===== src/rtl/polaris_pkg.sv =====
// Shared definitions for PolarisCPU data-bus responders: size codes,
// responder state encoding and the beat-count helper.
package polaris_pkg;

    localparam logic [1:0] SIZ_BYTE  = 2'd0;
    localparam logic [1:0] SIZ_HALF  = 2'd1;
    localparam logic [1:0] SIZ_WORD  = 2'd2;
    localparam logic [1:0] SIZ_DWORD = 2'd3;

    typedef enum logic [1:0] {
        ST_IDLE   = 2'd0,
        ST_SETUP  = 2'd1,
        ST_STROBE = 2'd2,
        ST_ACK    = 2'd3
    } state_e;

    function automatic logic [2:0] beats(input logic [1:0] siz);
        case (siz)
            SIZ_BYTE:  beats = 3'd1;
            SIZ_HALF:  beats = 3'd1;
            SIZ_WORD:  beats = 3'd2;
            SIZ_DWORD: beats = 3'd4;
            default:   beats = 3'd1;
        endcase
    endfunction

endpackage


===== src/rtl/dbus_extend.sv =====
// Load-result formatter: byte lane select plus sign/zero extension of an
// assembled little-endian value. Dwords pass through unchanged.
module dbus_extend
    import polaris_pkg::*;
(
    input  logic [63:0] asm_i,
    input  logic [1:0]  siz_i,
    input  logic        signed_i,
    input  logic        adr0_i,
    output logic [63:0] data_o
);

    logic [7:0] byte_s;

    // Select the addressed byte lane, then extend to 64 bits by size.
    always_comb begin
        byte_s = 8'd0;
        data_o = 64'd0;
        if (adr0_i) begin
            byte_s = asm_i[15:8];
        end else begin
            byte_s = asm_i[7:0];
        end
        case (siz_i)
            SIZ_BYTE:  data_o = {{56{signed_i & byte_s[7]}}, byte_s};
            SIZ_HALF:  data_o = {{48{signed_i & asm_i[15]}}, asm_i[15:0]};
            SIZ_WORD:  data_o = {{32{signed_i & asm_i[31]}}, asm_i[31:0]};
            SIZ_DWORD: data_o = asm_i;
            default:   data_o = 64'd0;
        endcase
    end

endmodule


===== src/rtl/dbus_sram16.sv =====
// PolarisCPU D-port responder driving a 16-bit asynchronous SRAM.
// Every output is a flop loaded from next-state values, so pins never glitch.
module dbus_sram16
    import polaris_pkg::*;
#(
    parameter int ADDR_W = 19,
    parameter int WAIT   = 1
) (
    input  logic              clk_i,
    input  logic              reset_i,
    input  logic              dcyc_i,
    input  logic              dstb_i,
    input  logic              dwe_i,
    input  logic [1:0]        dsiz_i,
    input  logic              dsigned_i,
    input  logic [63:0]       dadr_i,
    input  logic [63:0]       ddat_i,
    output logic [63:0]       ddat_o,
    output logic              dack_o,
    output logic [ADDR_W-1:0] sram_a_o,
    input  logic [15:0]       sram_d_i,
    output logic [15:0]       sram_d_o,
    output logic              sram_doe_o,
    output logic              sram_oe_o,
    output logic              sram_we_o,
    output logic [1:0]        sram_be_o
);

    localparam logic [3:0] WAIT_C = 4'(WAIT);

    state_e            state_q, state_d;
    logic              we_q, we_d, sgn_q, sgn_d;
    logic [1:0]        siz_q, siz_d, bc_q, bc_d;
    logic [3:0]        wc_q, wc_d;
    logic [ADDR_W:0]   adr_q, adr_d;
    logic [63:0]       dat_q, dat_d, asm_q, asm_d;
    logic [63:0]       ext_s, ddat_d;
    logic [ADDR_W-1:0] a_d;
    logic [15:0]       dout_d;
    logic [1:0]        be_d;
    logic              doe_d, oe_d, wen_d, dack_d, active_s, last_beat_s;
    logic              unused_s;

    assign unused_s    = ^dadr_i[63:ADDR_W+1];
    assign last_beat_s = ({1'b0, bc_q} == (beats(siz_q) - 3'd1));
    assign active_s    = (state_d == ST_SETUP) || (state_d == ST_STROBE);

    function automatic logic [ADDR_W:0] align_adr(input logic [ADDR_W:0] a, input logic [1:0] s);
        case (s)
            SIZ_BYTE:  align_adr = a;
            SIZ_HALF:  align_adr = {a[ADDR_W:1], 1'b0};
            SIZ_WORD:  align_adr = {a[ADDR_W:2], 2'b00};
            SIZ_DWORD: align_adr = {a[ADDR_W:3], 3'b000};
            default:   align_adr = a;
        endcase
    endfunction

    // Sequencer: request latch, beat/wait counting, read assembly, abort.
    always_comb begin
        state_d = state_q;
        we_d    = we_q;
        siz_d   = siz_q;
        sgn_d   = sgn_q;
        adr_d   = adr_q;
        dat_d   = dat_q;
        bc_d    = bc_q;
        wc_d    = wc_q;
        asm_d   = asm_q;
        case (state_q)
            ST_IDLE: begin
                if (dcyc_i && dstb_i) begin
                    we_d    = dwe_i;
                    siz_d   = dsiz_i;
                    sgn_d   = dsigned_i;
                    adr_d   = align_adr(dadr_i[ADDR_W:0], dsiz_i);
                    dat_d   = ddat_i;
                    bc_d    = 2'd0;
                    wc_d    = 4'd0;
                    asm_d   = 64'd0;
                    state_d = ST_SETUP;
                end else begin
                    state_d = ST_IDLE;
                end
            end
            ST_SETUP: begin
                if (!dcyc_i) begin
                    state_d = ST_IDLE;
                end else begin
                    wc_d    = WAIT_C;
                    state_d = ST_STROBE;
                end
            end
            ST_STROBE: begin
                if (!dcyc_i) begin
                    state_d = ST_IDLE;
                end else if (wc_q != 4'd0) begin
                    wc_d = wc_q - 4'd1;
                end else begin
                    if (!we_q) begin
                        asm_d[{bc_q, 4'b0000} +: 16] = sram_d_i;
                    end else begin
                        asm_d = asm_q;
                    end
                    if (last_beat_s) begin
                        state_d = ST_ACK;
                    end else begin
                        bc_d    = bc_q + 2'd1;
                        state_d = ST_SETUP;
                    end
                end
            end
            ST_ACK:  state_d = ST_IDLE;
            default: state_d = ST_IDLE;
        endcase
    end

    dbus_extend u_extend (
        .asm_i    (asm_d),
        .siz_i    (siz_d),
        .signed_i (sgn_d),
        .adr0_i   (adr_d[0]),
        .data_o   (ext_s)
    );

    // Next values for the pin and D-port output flops; idle pins park at zero.
    always_comb begin
        a_d    = {ADDR_W{1'b0}};
        be_d   = 2'b00;
        dout_d = 16'd0;
        doe_d  = 1'b0;
        wen_d  = 1'b0;
        oe_d   = 1'b0;
        if (active_s) begin
            a_d    = adr_d[ADDR_W:1] + ADDR_W'(bc_d);
            doe_d  = we_d;
            wen_d  = (state_d == ST_STROBE) & we_d;
            oe_d   = (state_d == ST_STROBE) & ~we_d;
            if (siz_d == SIZ_BYTE) begin
                be_d   = adr_d[0] ? 2'b10 : 2'b01;
                dout_d = {dat_d[7:0], dat_d[7:0]};
            end else begin
                be_d   = 2'b11;
                dout_d = dat_d[{bc_d, 4'b0000} +: 16];
            end
        end else begin
            a_d = {ADDR_W{1'b0}};
        end
        dack_d = (state_d == ST_ACK);
        if ((state_d == ST_ACK) && !we_d) begin
            ddat_d = ext_s;
        end else begin
            ddat_d = 64'd0;
        end
    end

    // State, request, counter and output registers with synchronous reset.
    always_ff @(posedge clk_i) begin
        if (reset_i) begin
            state_q    <= ST_IDLE;
            we_q       <= 1'b0;
            siz_q      <= 2'd0;
            sgn_q      <= 1'b0;
            adr_q      <= {(ADDR_W+1){1'b0}};
            dat_q      <= 64'd0;
            bc_q       <= 2'd0;
            wc_q       <= 4'd0;
            asm_q      <= 64'd0;
            sram_a_o   <= {ADDR_W{1'b0}};
            sram_be_o  <= 2'b00;
            sram_d_o   <= 16'd0;
            sram_doe_o <= 1'b0;
            sram_we_o  <= 1'b0;
            sram_oe_o  <= 1'b0;
            dack_o     <= 1'b0;
            ddat_o     <= 64'd0;
        end else begin
            state_q    <= state_d;
            we_q       <= we_d;
            siz_q      <= siz_d;
            sgn_q      <= sgn_d;
            adr_q      <= adr_d;
            dat_q      <= dat_d;
            bc_q       <= bc_d;
            wc_q       <= wc_d;
            asm_q      <= asm_d;
            sram_a_o   <= a_d;
            sram_be_o  <= be_d;
            sram_d_o   <= dout_d;
            sram_doe_o <= doe_d;
            sram_we_o  <= wen_d;
            sram_oe_o  <= oe_d;
            dack_o     <= dack_d;
            ddat_o     <= ddat_d;
        end
    end

endmodule


===== config.mk =====
export PLATFORM = ihp-sg13g2
export DESIGN_NAME = dbus_sram16
export DESIGN_NICKNAME = d
export VERILOG_FILES = /design/src/rtl/polaris_pkg.sv /design/src/rtl/dbus_extend.sv /design/src/rtl/dbus_sram16.sv
export SDC_FILE = /design/constraint.sdc
export NUM_CORES = 1
export LEC_CHECK = 0
export BUFFER_PORTS_ARGS = -buffer_cell sg13g2_buf_2
export CAP_MARGIN = 30
export CORE_ASPECT_RATIO = 1.4
export CORE_UTILIZATION = 45
export CTS_CLUSTER_DIAMETER = 40
export DETAILED_ROUTE_END_ITERATION = 10
export HOLD_SLACK_MARGIN = 0.03
export PLACE_DENSITY = 0.68
export SLEW_MARGIN = 10
export SYNTH_ARGS = -nofsm -noshare
export SYNTH_HDL_FRONTEND = slang
export SYNTH_SLANG_ARGS = --single-unit
export TNS_END_PERCENT = 5

===== constraint.sdc =====
create_clock -name clk_i -period 2.6 [get_ports clk_i]
set_input_delay 0.13 -clock clk_i [delete_from_list [all_inputs] [get_ports clk_i]]
set_output_delay 0.13 -clock clk_i [all_outputs]
set_load 0.01 [all_outputs]

==> results of run 1 <==
## where the power goes
part           internal, mW  switching (mW)
registers              5.62          0.0248
logic                 0.191           0.277
clock network          3.48            1.45
total                  9.30            1.76
## path summary, 6_finish.rpt
kind,startpoint,end,slack [ns],cells past startpoint
max,state_q[1],dat_q[45],0.37,10
min,ddat_i[19],dat_q[19],0.06,3
max reg2reg,state_q[1],dat_q[45],0.37,10
min reg2reg,wc_q[3],wc_q[3],0.29,2
## area by class of cell
type,count,area share
clock buffer,70,0.0939
clock inverter,20,0.00464
inverter,20,0.00362
multi-input combinational,863,0.278
sequential,265,0.431
tie,265,0.0639
timing repair buffer,391,0.125
## through the flow
stage                     instances  cell area [sq um]  hold WS [ns]  setup WS (ns)
after floorplan                1521              24300         0.236          0.865
after global placement         1746              26200         0.276          0.514
after detailed placement       1746              26200         0.278          0.486
after CTS                      1894              30100        0.0328          0.370
after global routing           1894              30100        0.0419          0.203
final                          1894              30100        0.0639          0.368
## cell usage after synthesis (3+ instances only)
master | number | share of area
dfrbpq_1 | 265 | 0.58
a221oi_1 | 11 | 0.0071
nand2_1 | 142 | 0.046
o21ai_1 | 61 | 0.025
nor3_1 | 12 | 0.0049
or4_1 | 4 | 0.0026
nand3b_1 | 3 | 0.0017
nand3_1 | 31 | 0.013
a21oi_1 | 202 | 0.082
and2_1 | 31 | 0.013
nand2b_1 | 8 | 0.0032
nor4_1 | 5 | 0.0024
and4_1 | 5 | 0.0032
inv_1 | 20 | 0.0049
buf_8 | 5 | 0.0053
a22oi_1 | 12 | 0.0058
buf_1 | 75 | 0.024
or3_1 | 5 | 0.0028
buf_4 | 5 | 0.0032
buf_2 | 23 | 0.0093
nor2b_1 | 29 | 0.012
nor3_2 | 4 | 0.0029
nand4_1 | 14 | 0.0068
mux2_1 | 46 | 0.037
a21o_1 | 26 | 0.015
nor2_1 | 111 | 0.036
and3_1 | 52 | 0.029
xnor2_1 | 4 | 0.0026
or2_1 | 38 | 0.015
## routing by layer
metal,up-vias,part of all wire
Metal1,5499,-
Metal2,4566,0.58
Metal3,175,0.39
Metal4,0,0.029
Metal5,-,0
## kinds of logic (layout without fill, tap and decap cells)
family | Yosys count | in the layout | share of synthesized area
AND/OR/NAND/NOR | 499 | 499 | 0.198
AO/OA/AOI/OAI | 314 | 314 | 0.135
flip-flops | 265 | 265 | 0.580
buffers and inverters | 128 | 501 | 0.0470
multiplexers | 46 | 46 | 0.0373
XOR/XNOR | 4 | 4 | 0.00259
other | 1 | 265 | 0.000324
## cells in the final DEF (no fill, tap or decap), types with 14 or more instances in the layout
master         netlist  final
nor2_1             111    111
nand3_1             31     31
nor2b_1             29     29
mux2_1              46     46
and3_1              52     52
or2_1               38     38
buf_2               23    213
a21oi_1            202    202
buf_8                5     16
and2_1              31     31
dfrbpq_1           265    265
a21o_1              26     26
inv_1               20     29
nand4_1             14     14
dlygate4sd3_1        0     58
tiehi                1    265
o21ai_1             61     61
buf_16               0     54
buf_1               75    120
nand2_1            142    142
## worst reg2reg max path, stage by stage (launching register included)
cell           delay, ns
dfrbpq_1            0.23
or2_1               0.16
nor2_1              0.23
buf_1               0.20
buf_1               0.20
buf_1               0.20
buf_1               0.20
buf_1               0.19
nand2_1             0.09
a21oi_1             0.07
dlygate4sd3_1       0.37
## sequential cells by signal, indices dropped and copies added (netlist names), 2 cells and up
signal,count
asm_q,64
dat_q,64
ddat_o,64
adr_q,20
sram_a_o,19
sram_d_o,16
wc_q,4
bc_q,2
siz_q,2
sram_be_o,2
state_q,2
==> flow_summary.toml, run 1 <==
[outcome]
status = "finished, final reports clean"

[floorplanning]
core_area_sq_mm = 0.0491
start_util = 0.456
die_w_microns = 224
die-area_sq_mm = 0.0668
num_rows = 69
taps = 0
ios = 257
die_h_microns = 299

[pwr]
p_total_mw = 11.1
power_density_mw_per_mm2 = 367
ir_drop_mv = 8.50
p_leak_nw = 1390

[global_routing]
grt_usage = 0.0941
grt_pass1_wl_microns = 73500
top_usage_layer = "Metal2"
grt_util_metal4 = 0.00151
grtUsagemetal3 = 0.131
antenna_found_initial = 0
grt_pass1_vias = 10500
overflow = 0
grt_max_degree = 9
grt_use_metal2 = 0.259

[sta]
worst_pin_slew_ns = 0.515
period_minus_slack_ns = 2.23
drv_slew = 0
fin_setup_tns_ns = 0
rsz0062_at_grt = "false"
hold_violations = 0
finClkSkew_ns = 0.00930
setup_viol = 0
maxSlewHeadroom = 0.795
max_freq_mhz = 448
drv_fanout = 0
finalCritPeriodShare = 0.858

[drt]
vias_per_cell = 5.41
wl_metal4_microns = 1370
drc_errors = 0
wl_metal2_microns = 27800
routed_wl_microns = 47900
dr_wl_metal3_microns = 18800
initialDrtViolationCount = 535
antenna_left = 0
first_pass_iters = 5
wl_per_cell_microns = 25.3
num_vias = 10200

[critical_path]
cp-end-kind = "register"
crit_top_cell = "buf_1"
crit_fanout = 8
crit_arrival_ns = 2.43
cp_slowest_cell = "dlygate4sd3_1"
path_cells = "or2_1 > nor2_1 > buf_1 > buf_1 > buf_1 > buf_1 > buf_1 > nand2_1 > a21oi_1 > dlygate4sd3_1"
critPathMaxStageDelay_ns = 0.37
path_class = "register to register"
cp.required_ns = 2.80
path_delay_family = "buffers and inverters"
crit_buf_inv = 6
start_kind = "register"

[clock_tree]
clk_pin_slew_ns = 0.03
clockBufferDepth = 3
postCtsHoldBufs = 58
cts-htree-levels = 3
post_cts.repair.setup_buffers = 0
cts_resized = 0
cts_tree = "done"
cts.sinks = 265
cts_made_buffers = 54
clock_tree.root_cell = "buf_8"
clk_latency_ns = 0.32

[final_layout]
fin_util = 0.613
fillers = 2500
area_growth_pct = 34.3
multi_input_area_sq_mm = 0.00836
nets = 2012
layout.area.seq_sq_mm = 0.0130
layout-drive-gt1-share = 0.161
diodes = 0

[synth]
synth_flop_cell = "dfrbpq_1"
synth_cell_types = 34
synth_area_sq_mm = 0.0224
synthCells = 1257
synth_area_per_cell_sq_um = 17.8
ys_seq_area_frac = 0.580
ys_ff_latch = 265
yosysWarnings = 1

[hold_path]
hold_path.class = "input pin to register"

[placement]
globalplace.congestion = 0.536
portBuffers = 212
dp_hpwl_microns = 37500

[flow_run]
maxCapViolCount = 0
No activity file was read; power rests on OpenSTA's default activity.
==> run 2: changes to the inputs <==
Settings changed: CORE_UTILIZATION 45 to 60, PLACE_DENSITY 0.68 to 0.88.
==> run 2 against run 1 <==
Net effect:
- combinational power is 2% higher
- critical endpoint is now sram_a_o[10]
- global-route usage is 3.6 points higher
- critical path depth is 1 higher
- clock power is 20% lower
==> flow_summary.toml, run 2 (same netlist as run 1, synthesis figures left out) <==
[floorplanning]
ios = 257
die-area_sq_mm = 0.0523
core_area_sq_mm = 0.0369
start_util = 0.607
die_w_microns = 198
die_h_microns = 264
taps = 0
num_rows = 60

[sta]
period_minus_slack_ns = 2.15
drv_slew = 0
finalCritPeriodShare = 0.828
maxSlewHeadroom = 0.735
hold_violations = 0
max_freq_mhz = 465
setup_viol = 0
fin_setup_tns_ns = 0
hold_ws_ns = 0.0542
drv_fanout = 0
worst_pin_slew_ns = 0.664
finClkSkew_ns = 0.0110
fin_ws_ns = 0.447
rsz0062_at_grt = "false"

[clock_tree]
cts_resized = 0
cts.sinks = 265
clockBufferDepth = 3
clk_pin_slew_ns = 0.02
cts_tree = "done"
cts_made_buffers = 47
clock_tree.root_cell = "buf_8"
clk_latency_ns = 0.31
cts-htree-levels = 3

[flow_run]
maxCapViolCount = 0

[critical_path]
cp-end-kind = "register"
crit_arrival_ns = 2.33
crit_fanout = 8
start_kind = "register"
path_class = "register to register"
cp.required_ns = 2.77

[drt]
initialDrtViolationCount = 1015
wl_per_cell_microns = 28.0
drc_errors = 0
first_pass_iters = 5
routed_wl_microns = 52100
dr_wl_metal3_microns = 18600
vias_per_cell = 6.03
antenna_left = 0
wl_metal2_microns = 28900
wl_metal4_microns = 4500
dr.max_layer_used = "Metal5"
num_vias = 11200

[placement]
place_inst = 1746
dp_slack_ns = 0.563
dp_hpwl_microns = 36600
globalplace.congestion = 0.547
portBuffers = 212

[global_routing]
grt_max_degree = 9
antenna_found_initial = 0
overflow = 0
grt_usage = 0.130
grt_pass1_wl_microns = 78000
grt_pass1_vias = 10600

[final_layout]
final_cell_count_no_fill = 1862
diodes = 0
top_regs = "asm_q x64, dat_q x64, ddat_o x64"
fillers = 1332
nets = 1997
layout-drive-gt1-share = 0.154
mostFrequentLayoutCells = "265 x dfrbpq_1, 265 x tiehi, 214 x buf_2"
area_growth_pct = 30.5

[pwr]
ir_drop_mv = 4.56
power_density_mw_per_mm2 = 344
p_leak_nw = 709

[outcome]
status = "finished, final reports clean"

[hold_path]
hold_path.class = "input pin to register"
[run 2: cell count changes in the layout (fill, tap and decap cells not counted)]
cell	delta
buf_16	-13
dlygate4sd3_1	-8
buf_2	+1
buf_8	-4
buf_4	+1
buf_1	-2
inv_4	-1
inv_2	-2
inv_1	-4
[run 2: power breakdown]
part / switching (mW) / total [mW] / internal, mW
combinational: 0.293 / 0.478 / 0.185
clock: 1.28 / 3.93 / 2.64
sequential: 0.0286 / 5.65 / 5.62
[run 2: per-stage QoR]
| stage | area [sq um] | total power, mW | util |
|---|---|---|---|
| finish | 29200 | 10.1 | 0.792 |
| detailed placement | 26200 | 6.09 | 0.710 |
| global route | 29200 | 10.3 | 0.792 |
| global placement | 26200 | 6.08 | 0.710 |
| floorplan | 24300 | 5.93 | - |
| CTS | 29200 | 10.0 | 0.792 |
[run 2: routing by layer]
metal / track usage / vias to the layer above
Metal1: - / 5447
Metal2: 0.372 / 5133
Metal3: 0.161 / 644
Metal4: 0.0122 / 7
Metal5: 0 / -
[run 2: worst paths after layout]
| kind | from | end | slack (ns) | cells after the start |
|---|---|---|---|---|
| worst max-delay path | state_q[1] | sram_a_o[10] | 0.45 | 11 |
| worst min-delay path | ddat_i[17] | dat_q[17] | 0.05 | 3 |
| worst max register to register | state_q[1] | sram_a_o[10] | 0.45 | 11 |
| worst min register to register | wc_q[3] | wc_q[3] | 0.30 | 2 |
[run 2: repair_timing]
action,CTS,global route
setup endpoints to repair,0,0
hold buffers,49,1
hold endpoints to repair,49,1
setup buffers,0,0
[run 2: worst max-delay path, cell delays in order, from the launching register on]
cell      delay (ns)
dfrbpq_1        0.22
or2_1           0.16
nor2_1          0.20
buf_1           0.17
buf_1           0.20
buf_1           0.23
buf_1           0.23
mux2_1          0.19
and3_1          0.15
inv_1           0.05
o21ai_1         0.13
a21oi_1         0.09
[run 2: area by class of cell]
cell class | count | area [sq um] | area share
multi-input cells | 863 | 8360 | 0.286
flip-flops and latches | 265 | 13000 | 0.444
clock inverters | 13 | 92.5 | 0.00316
clock buffers | 53 | 2140 | 0.0733
repair buffers | 383 | 3630 | 0.124
inverters | 20 | 109 | 0.00372
tie cells | 265 | 1920 | 0.0658
==> run 3: changes to the inputs <==
Settings changed: ABC_AREA set to 1, CORE_UTILIZATION 60 to 50, PLACE_DENSITY 0.88 to 0.79.
Clock period 2.6 ns to 1.9 ns, I/O delays scaled along.
==> run 3 against run 2 <==
Net effect:
- the flow now finishes with violations (setup timing)
- power increased by 48%
- critical path type unchanged
- sequential power grew 38%
- via count down 4.5%
- clock power rose by 58%
- global-route usage fell by 2.0 points
- sequential cell count unchanged
- non-clock buffer count rose by 114
- synthesized area down 5.5%
- routed wire length is 6.8% lower
- highest routed layer unchanged
- critical endpoint is now sram_a_o[18]
- die area is 11% higher
==> flow_summary.toml, run 3 <==
[critical_path]
path_class = "register to register"
crit_fanout = 4
rr_startpoint = "wc_q[0]"
crit_start = "wc_q[0]"
cp_num_cells = 17
critPathMaxStageDelay_ns = 0.18
crit_buf_inv = 3
path_cells = "nor2_2 > nand3_1 > nor2_2 > nand4_1 > buf_2 > nand3_1 > a21oi_2 > nor3_2 > nand4_1 > nor3_2 > nand4_1 > buf_2 > nor3_2 > buf_1 > nand4_1 > nand2_1 > a21oi_1"
start_kind = "register"
cp_slowest_cell = "dfrbpq_2"
path_delay_family = "simple AND/OR/NAND/NOR gates"
crit_top_cell = "nand4_1"
r2r_end = "sram_a_o[18]"
rr_worst_depth = 17
cp.required_ns = 2.09
crit_end = "sram_a_o[18]"
regToRegSetupSlack_ns = -0.22
cp-end-kind = "register"
crit_arrival_ns = 2.32

[synth]
yosysWarnings = 1
synth_cell_types = 26
synth_flop_cell = "dfrbpq_1"
synth_most_common_cell = "dfrbpq_1"
netlist_top_cells_area = "dfrbpq_1 61%, nor2_1 7.5%, o21ai_1 4.6%"
synth_commonest_cells = "265 x dfrbpq_1, 220 x nor2_1, 107 x o21ai_1, 106 x a21oi_1, 101 x nand2b_1"
synth_area_per_cell_sq_um = 16.9
synth_area_sq_mm = 0.0212
synth.largest_area_cell = "dfrbpq_1"
ys_seq_area_frac = 0.614
synth_top_area_frac = 0.614
synthCells = 1252
ys_ff_latch = 265

[sta]
finalCritPeriodShare = 1.12
hold_violations = 0
drv_slew = 0
max_freq_mhz = 471
rsz0062_at_grt = "true"
drv_fanout = 0
finClkSkew_ns = 0.00476
worst_pin_slew_ns = 0.313
fin_setup_tns_ns = -5.05
setup_viol = 49
fin_ws_ns = -0.225
period_minus_slack_ns = 2.12
maxSlewHeadroom = 0.875

[final_layout]
layout-drive-gt1-share = 0.180
area_growth_pct = 40.0
layout.area.seq_sq_mm = 0.0130
nets = 2132
mostFrequentLayoutCells = "265 x tiehi, 264 x dfrbpq_1, 243 x buf_2"
multi_input_area_sq_mm = 0.00707
top_regs = "asm_q x64, dat_q x64, ddat_o x64"
final_common_cell = "tiehi"
fillers = 1932
diodes = 0
final_cell_count_no_fill = 2006

[floorplanning]
ios = 257
die-area_sq_mm = 0.0582
num_rows = 64
taps = 0
die_h_microns = 278
start_util = 0.505
core_area_sq_mm = 0.0419
die_w_microns = 209

[pwr]
power_density_mw_per_mm2 = 502
p_total_mw = 14.9
p_leak_nw = 970
ir_drop_mv = 6.59

[global_routing]
grt_usage = 0.110
grt_pass1_vias = 10500
grt_pass1_wl_microns = 73100
antenna_found_initial = 0
grt_max_degree = 9
overflow = 0

[clock_tree]
cts_tree = "done"
clock_tree.root_cell = "buf_8"
clockBufferDepth = 3
clk_latency_ns = 0.31
cts-htree-levels = 3
cts_made_buffers = 50
cts.sinks = 265
clk_pin_slew_ns = 0.03

[drt]
num_vias = 10700
vias_per_cell = 5.35
routed_wl_microns = 48500
first_pass_iters = 5
initialDrtViolationCount = 849
wl_per_cell_microns = 24.2
antenna_left = 0
drc_errors = 0

[placement]
globalplace.congestion = 0.539
portBuffers = 212
dp_hpwl_microns = 37800
place_inst = 1898

[outcome]
violations = "setup timing"
status = "finished with violations"

[flow_run]
maxCapViolCount = 0

[hold_path]
hold_path.class = "input pin to register"
==> run 3: report_power, final <==
part           internal, mW  switching, mW  total [mW]
sequential             7.76         0.0353        7.80
combinational         0.348          0.512       0.861
clock                  4.34           1.87        6.21
==> run 3: cell type report <==
cell class	count	area share
Clock buffer	63	0.0869
Tie cell	265	0.0649
Multi-Input combinational cell	805	0.239
Sequential cell	265	0.438
Timing Repair Buffer	497	0.150
Clock inverter	15	0.00374
Inverter	96	0.0179
==> run 3: layer usage <==
layer | GRT usage | vias up | wire, microns
Metal5 | 0 | - | 16
Metal2 | 0.316 | 4729 | 26900
Metal3 | 0.136 | 452 | 17200
Metal4 | 0.0112 | 8 | 4430
Metal1 | - | 5541 | -
==> run 3: cell families (layout without fill, tap and decap cells) <==
logic type | count (synthesis) | in the layout | synth area share
compound gates | 297 | 297 | 0.136
xor+xnor | 2 | 2 | 0.00137
buf+inv | 181 | 671 | 0.0553
flops | 265 | 265 | 0.614
other cells | 1 | 265 | 0.000343
simple gates | 506 | 506 | 0.193
==> run 3: stage by stage <==
stage	setup slack (ns)	hold slack, ns	cell area [sq um]	util
after global routing	-0.452	0.0405	29600	0.707
after detailed placement	-0.207	0.323	26400	0.629
after CTS	-0.172	0.0309	29500	0.704
final	-0.225	0.0544	29600	0.707
after floorplan	-0.254	0.248	23100	-
after global placement	-0.102	0.316	26400	0.629
==> run 3: how the worst min path moves through the flow <==
stage,startpoint,end,depth (start not counted)
2_1_floorplan,sram_d_i[0],asm_q[48],2
3_3_place_gp,asm_q[28],asm_q[28],2
3_5_place_dp,asm_q[48],asm_q[48],2
4_1_cts,ddat_i[34],dat_q[34],4
5_1_grt,dadr_i[19],adr_q[19],3
6_report,sram_d_i[5],asm_q[53],3
==> run 3: what timing repair did <==
action / in CTS / in global routing
hold buffers: 24 / 1
gates resized for setup: 8 / 37
setup buffers: 9 / 2
endpoints found under the setup margin: 77 / 91
pin swaps: 6 / 3
endpoints found under the hold margin: 24 / 1
==> run 3: worst min-delay path: cells and delay by family <==
kind / cells / cell delay, ns
AO/OA/AOI/OAI: 1 / 0.11
buffers and inverters: 1 / 0.07
AND/OR/NAND/NOR: 1 / 0.05
